$ cat src/rtl/alu_seq_pkg.sv
// ============================================================================
// alu_seq_pkg : shared widths, opcodes and state encoding for alu_seq_ctrl
// Revision    : 1.0
// ============================================================================
`default_nettype none

package alu_seq_pkg;

    localparam int DW  = 8;
    localparam int AW  = 2;
    localparam int OPW = 3;

    localparam logic [2:0] ALU_ADD = 3'b000;
    localparam logic [2:0] ALU_SUB = 3'b001;

    typedef enum logic [2:0] {
        IDLE = 3'd0,
        RDA  = 3'd1,
        RDB  = 3'd2,
        EXEC = 3'd3,
        WB   = 3'd4
    } state_e;

endpackage

`default_nettype wire

$ cat src/rtl/alu_seq_ctrl.sv
// ============================================================================
// alu_seq_ctrl : micro-sequencer running one read-read-execute-write ALU
//                command (or a load-immediate) per handshake
// Revision     : 1.0
// ============================================================================
`default_nettype none

module alu_seq_ctrl #(
    parameter int DW        = alu_seq_pkg::DW,
    parameter int AW        = alu_seq_pkg::AW,
    parameter int OPW       = alu_seq_pkg::OPW,
    parameter int RF_RD_LAT = 1
) (
    input  logic           clk,
    input  logic           rst_n,
    input  logic           cmd_valid_i,
    output logic           cmd_ready_o,
    input  logic           cmd_ld_i,
    input  logic [OPW-1:0] cmd_op_i,
    input  logic [AW-1:0]  cmd_dst_i,
    input  logic [AW-1:0]  cmd_sa_i,
    input  logic [AW-1:0]  cmd_sb_i,
    input  logic [DW-1:0]  cmd_imm_i,
    output logic [AW-1:0]  rf_addr_o,
    output logic           rf_rd_o,
    output logic           rf_wr_o,
    output logic [DW-1:0]  rf_wdata_o,
    input  logic [DW-1:0]  rf_rdata_i,
    output logic [OPW-1:0] alu_op_o,
    output logic [DW-1:0]  alu_a_o,
    output logic [DW-1:0]  alu_b_o,
    input  logic [DW-1:0]  alu_y_i,
    output logic           busy_o,
    output logic           done_o,
    output logic [DW-1:0]  result_o
);
    import alu_seq_pkg::*;

    localparam int CW = (RF_RD_LAT > 1) ? $clog2(RF_RD_LAT) : 1;

    state_e         state_q, state_d;
    logic [CW-1:0]  cnt_q, cnt_d;
    logic [AW-1:0]  sa_q, sb_q, dst_q;
    logic [OPW-1:0] op_q;

    logic           cmd_acc;
    logic           rd_last;
    logic [AW-1:0]  sa_d, sb_d, dst_d;

    logic           ready_d, rd_d, wr_d, busy_d, done_d;
    logic [AW-1:0]  addr_d;
    logic [DW-1:0]  wdata_d, alu_a_d, alu_b_d, result_d;
    logic [OPW-1:0] alu_op_d;

    assign cmd_acc = cmd_valid_i & cmd_ready_o;
    assign rd_last = (cnt_q == CW'(RF_RD_LAT - 1));

    // Fields seen through the accept edge so the first address is issued with it
    assign sa_d  = cmd_acc ? cmd_sa_i  : sa_q;
    assign sb_d  = cmd_acc ? cmd_sb_i  : sb_q;
    assign dst_d = cmd_acc ? cmd_dst_i : dst_q;

    always_ff @(posedge clk or negedge rst_n) begin
        if (!rst_n) begin
            state_q <= IDLE;
            cnt_q   <= '0;
            sa_q    <= '0;
            sb_q    <= '0;
            dst_q   <= '0;
            op_q    <= '0;
        end else begin
            state_q <= state_d;
            cnt_q   <= cnt_d;
            sa_q    <= sa_d;
            sb_q    <= sb_d;
            dst_q   <= dst_d;
            if (cmd_acc) begin
                op_q <= cmd_op_i;
            end
        end
    end

    // Wait counter restarts at zero on every read-state entry
    always_comb begin
        state_d = state_q;
        cnt_d   = '0;
        case (state_q)
            IDLE: begin
                if (cmd_acc) begin
                    state_d = cmd_ld_i ? WB : RDA;
                end
            end
            RDA: begin
                if (rd_last) state_d = RDB;
                else         cnt_d   = cnt_q + CW'(1);
            end
            RDB: begin
                if (rd_last) state_d = EXEC;
                else         cnt_d   = cnt_q + CW'(1);
            end
            EXEC:    state_d = WB;
            WB:      state_d = IDLE;
            default: state_d = IDLE;
        endcase
    end

    always_comb begin
        ready_d  = (state_d == IDLE);
        busy_d   = (state_d != IDLE);
        rd_d     = (state_d == RDA) || (state_d == RDB);
        wr_d     = (state_d == WB);
        done_d   = (state_d == WB);
        addr_d   = '0;
        wdata_d  = rf_wdata_o;
        alu_a_d  = alu_a_o;
        alu_b_d  = alu_b_o;
        alu_op_d = alu_op_o;
        result_d = result_o;
        case (state_d)
            RDA:     addr_d = sa_d;
            RDB:     addr_d = sb_d;
            WB:      addr_d = dst_d;
            default: addr_d = '0;
        endcase
        if (cmd_acc && cmd_ld_i) begin
            wdata_d = cmd_imm_i;
        end else if (state_q == EXEC) begin
            wdata_d = alu_y_i;
        end
        if (state_q == RDA && rd_last) begin
            alu_a_d = rf_rdata_i;
        end
        if (state_q == RDB && rd_last) begin
            alu_b_d  = rf_rdata_i;
            alu_op_d = op_q;
        end
        if (state_q == WB) begin
            result_d = rf_wdata_o;
        end
    end

    always_ff @(posedge clk or negedge rst_n) begin
        if (!rst_n) begin
            cmd_ready_o <= 1'b0;
            busy_o      <= 1'b0;
            rf_rd_o     <= 1'b0;
            rf_wr_o     <= 1'b0;
            done_o      <= 1'b0;
            rf_addr_o   <= '0;
            rf_wdata_o  <= '0;
            alu_a_o     <= '0;
            alu_b_o     <= '0;
            alu_op_o    <= '0;
            result_o    <= '0;
        end else begin
            cmd_ready_o <= ready_d;
            busy_o      <= busy_d;
            rf_rd_o     <= rd_d;
            rf_wr_o     <= wr_d;
            done_o      <= done_d;
            rf_addr_o   <= addr_d;
            rf_wdata_o  <= wdata_d;
            alu_a_o     <= alu_a_d;
            alu_b_o     <= alu_b_d;
            alu_op_o    <= alu_op_d;
            result_o    <= result_d;
        end
    end

endmodule

`default_nettype wire

$ cat config.mk
export PLATFORM = ihp-sg13g2
export DESIGN_NAME = alu_seq_ctrl
export DESIGN_NICKNAME = d
export VERILOG_FILES = /design/src/rtl/alu_seq_pkg.sv /design/src/rtl/alu_seq_ctrl.sv
export SDC_FILE = /design/constraint.sdc
export NUM_CORES = 1
export LEC_CHECK = 0
export BUFFER_PORTS_ARGS = -buffer_cell sg13g2_buf_2
export CORE_MARGIN = 17
export CORE_UTILIZATION = 54
export DETAILED_ROUTE_END_ITERATION = 6
export HOLD_SLACK_MARGIN = 0.15
export PLACE_DENSITY_LB_ADDON = 0.12
export SETUP_SLACK_MARGIN = 0.5
export SLEW_MARGIN = 20
export SYNTH_ARGS = -nofsm -noshare
export SYNTH_HDL_FRONTEND = slang
export SYNTH_SLANG_ARGS = --single-unit
$ cat constraint.sdc
create_clock -name clk -period 1.78 [get_ports clk]
set_input_delay 0 -clock clk [delete_from_list [all_inputs] [get_ports clk]]
set_output_delay 0 -clock clk [all_outputs]
set_load 0.01 [all_outputs]
==> impl_results.md <==
* Die ar. at about 14000 sq um
* Remaining antenna violation count at 0
* Final HPWL DP at 5650 um
* DRC at 0
* Final period utilization at 65.6%
* CTS tree: done
* Final WL at 7650 um
* Final Max Slew Viols at 0
* YS warnings at 1
* Total grt overflow at 0
* Worst-margin pin slew at between 0.2 and 0.25 ns
* Crit path max fanout at 3
* Overall power at approximately 4300 uW
* Diode count at 0
* Max-cap viol count at 0
* Startpoint Class: flip-flop
* Worst setup EP type: flip-flop
* Root Buffer: buf_4
* I/O Buffers at between 70 and 80
* Die W at approximately 120 um
* Floorplan row count at 21
* Clock Sink Count at 52
* Clock-pin slew on the worst setup and hold paths at ~0.050 ns
* Lkg Pwr at roughly 0.13 uW
* Final setup vio count at 0
* Synthesized area at roughly 3800 sq um
* CP Data Required Time at around 1.9 ns
* WL Metal4 at 30 um
* Synth Instances at between 100 and 150
* Synth Net Count at 175
* RSZ-0062 raised after global routing: false
* Die Y at approximately 120 um
* Max Freq at ~860 MHz
* Yosys cell types at 17
* Power Density at between 800 and 900 nW/um^2
* Vias/cell at approximately 5.5
* Worst Path Arrival at 1.28 ns
* WHS at ~0.32 ns
* Slew headroom at between 90 and 100%
* Largest net degree at the start of global routing at 9
* # Post-CTS Setup Buffers at 0
* Total GRT Usage at slightly below 8%
* Layout net count at between 300 and 400
* Post-DR wirelength/cell at 27.7 um
* IO Pins at 79
* Layout fillers at between 200 and 250
* DRT Metal2 WL at 4470 um
* Layout Skew at 0.00440 ns
* Worst min-delay path class: reg2reg
* Share of layout cells above drive strength 1 at 36.6%
* Seq/Total Area, Yosys at 66.5%
* Iter 0 DRT Violations at between 70 and 80
* Final hold vios at 0
* Pre-CTS setup slack at between 0.6 and 0.7 ns
* Initial antenna violation count at 0
* Tmin final at roughly 1.2 ns
* First-pass GRT wire length at roughly 12000 um
* Setup CP Type: reg2reg
* Final worst slack at around 0.61 ns
* Metal3 wire length at around 3100 um
* Peak supply drop at around 7 mV
* Initial core utilization at around 58%
* Total negative slack at 0 ns
* Syn_area_per_cell at approximately 28 sq um
* TAP cells at 0
* Number of max-fanout violations in the final report at 0
* CTS max path bufs at 2
* Core area at around 6600 sq um
* CP Cell Sequence: nand3_1, mux2_2, dlygate4sd3_1, mux2_1
* Worst skew pair latency at about 0.23 ns
* Area Growth Syn to Fin at 39.6%
* #FFs+latches synth at 52
* Via count at ~1500
* Critical-path top delay cell: dlygate4sd3_1
* TritonRoute pass-1 iters at 4
* Vias in the first global route at approximately 1700
* Max incr delay on CP at ~0.38 ns
* CTS buffer count at 9
* Final Wtd Congestion at around 0.52
* Outcome: finished, final reports clean
* H-tree depth at 3
[worst max-delay path: cells and delay by family (launching register included)]
kind	cells	cell delay [ns]
buffers and inverters	1	0.38
flip-flops	1	0.20
multiplexers	2	0.31
AND/OR/NAND/NOR	1	0.17
[area by class of cell]
type	count	area (sq um)	area share [%]
flip-flops and latches	52	2550	47.6
repair buffers	130	1440	26.8
clock inverters	4	21.8	0.407
clock buffers	9	131	2.44
multi-input cells	81	1220	22.7
[cells by family (layout without fill, tap and decap cells)]
| logic type | after synthesis | count (layout) | share of synthesized area (%) |
|---|---|---|---|
| AND/OR/NAND/NOR | 28 | 28 | 6.49 |
| flip-flops | 52 | 52 | 66.5 |
| buffers and inverters | 5 | 143 | 1.80 |
| AO/OA/AOI/OAI | 1 | 1 | 0.237 |
| multiplexers | 52 | 52 | 25.0 |
[flip-flops by register name (all words and copies together) (netlist names)]
signal / count
alu_b_o: 8
busy_o: 1
alu_op_o: 3
state_q: 2
cmd_ready_o: 1
result_o: 8
done_o: 1
sb_q: 2
alu_a_o: 8
op_q: 3
rf_addr_o: 2
rf_rd_o: 1
dst_q: 2
sa_q: 2
rf_wdata_o: 8
[report_power, final]
group / internal, uW / total (uW) / switching (uW)
Combinational: 769 / 1280 / 509
Clock: 193 / 433 / 239
Sequential: 2370 / 2590 / 214
Total: 3330 / 4300 / 962
[path summary, 6_finish.rpt]
| kind | from | end | slack, ns | depth (start not counted) |
|---|---|---|---|---|
| worst min-delay path | result_o[2] | result_o[2] | 0.32 | 1 |
| worst min register to register | result_o[2] | result_o[2] | 0.32 | 1 |
| worst max register to register | cmd_ready_o | rf_wdata_o[0] | 0.61 | 4 |
| worst max-delay path | cmd_ready_o | rf_wdata_o[0] | 0.61 | 4 |
| min in group asynchronous | rst_n | op_q[2] | 0.38 | 2 |
| max in group asynchronous | rst_n | busy_o | 0.81 | 5 |
[placed cells by master, fill, tap and decap left out, drive strengths merged]
cell / n
buf: 101
dfrbpq: 52
mux2: 52
dlygate4sd3: 38
nand2: 11
nor2: 4
nand3: 4
inv: 4
and2: 3
or3: 2
nand2b: 2
nand3b: 1
o21ai: 1
nor3: 1
[cells in the mapped netlist]
master,instances,area share (%)
and2_1,3,0.71
buf_1,1,0.19
dfrbpq_1,52,66
nand3_1,4,0.95
o21ai_1,1,0.24
nor2_1,4,0.76
mux2_1,44,21
nand2_1,8,1.5
nor3_1,1,0.24
nand2b_1,2,0.47
buf_4,2,0.76
nand2_2,3,0.85
buf_2,1,0.24
nand3b_1,1,0.33
buf_8,1,0.62
mux2_2,8,4.2
or3_1,2,0.66
[layer usage]
layer	share of wire [%]	vias up	GRT usage, %
Metal1	-	800	-
Metal5	0	-	0
Metal3	41	8	11.3
Metal2	58	705	21.0
Metal4	0.39	0	0
[stage by stage]
| step | std cells | area, sq um | utilization, % |
|---|---|---|---|
| CTS | 276 | 5350 | 80.7 |
| global placement | 225 | 4580 | 69.0 |
| finish | 276 | 5350 | 80.7 |
| detailed placement | 225 | 4580 | 69.0 |
| floorplan | 138 | 3830 | - |
| global route | 276 | 5350 | 80.7 |
[timing repair]
item / in CTS / in global routing
resized for setup: 0 / 0
hold buffers: 38 / 0
hold endpoints to repair: 43 / 0
(Power assumes the default switching activity.)
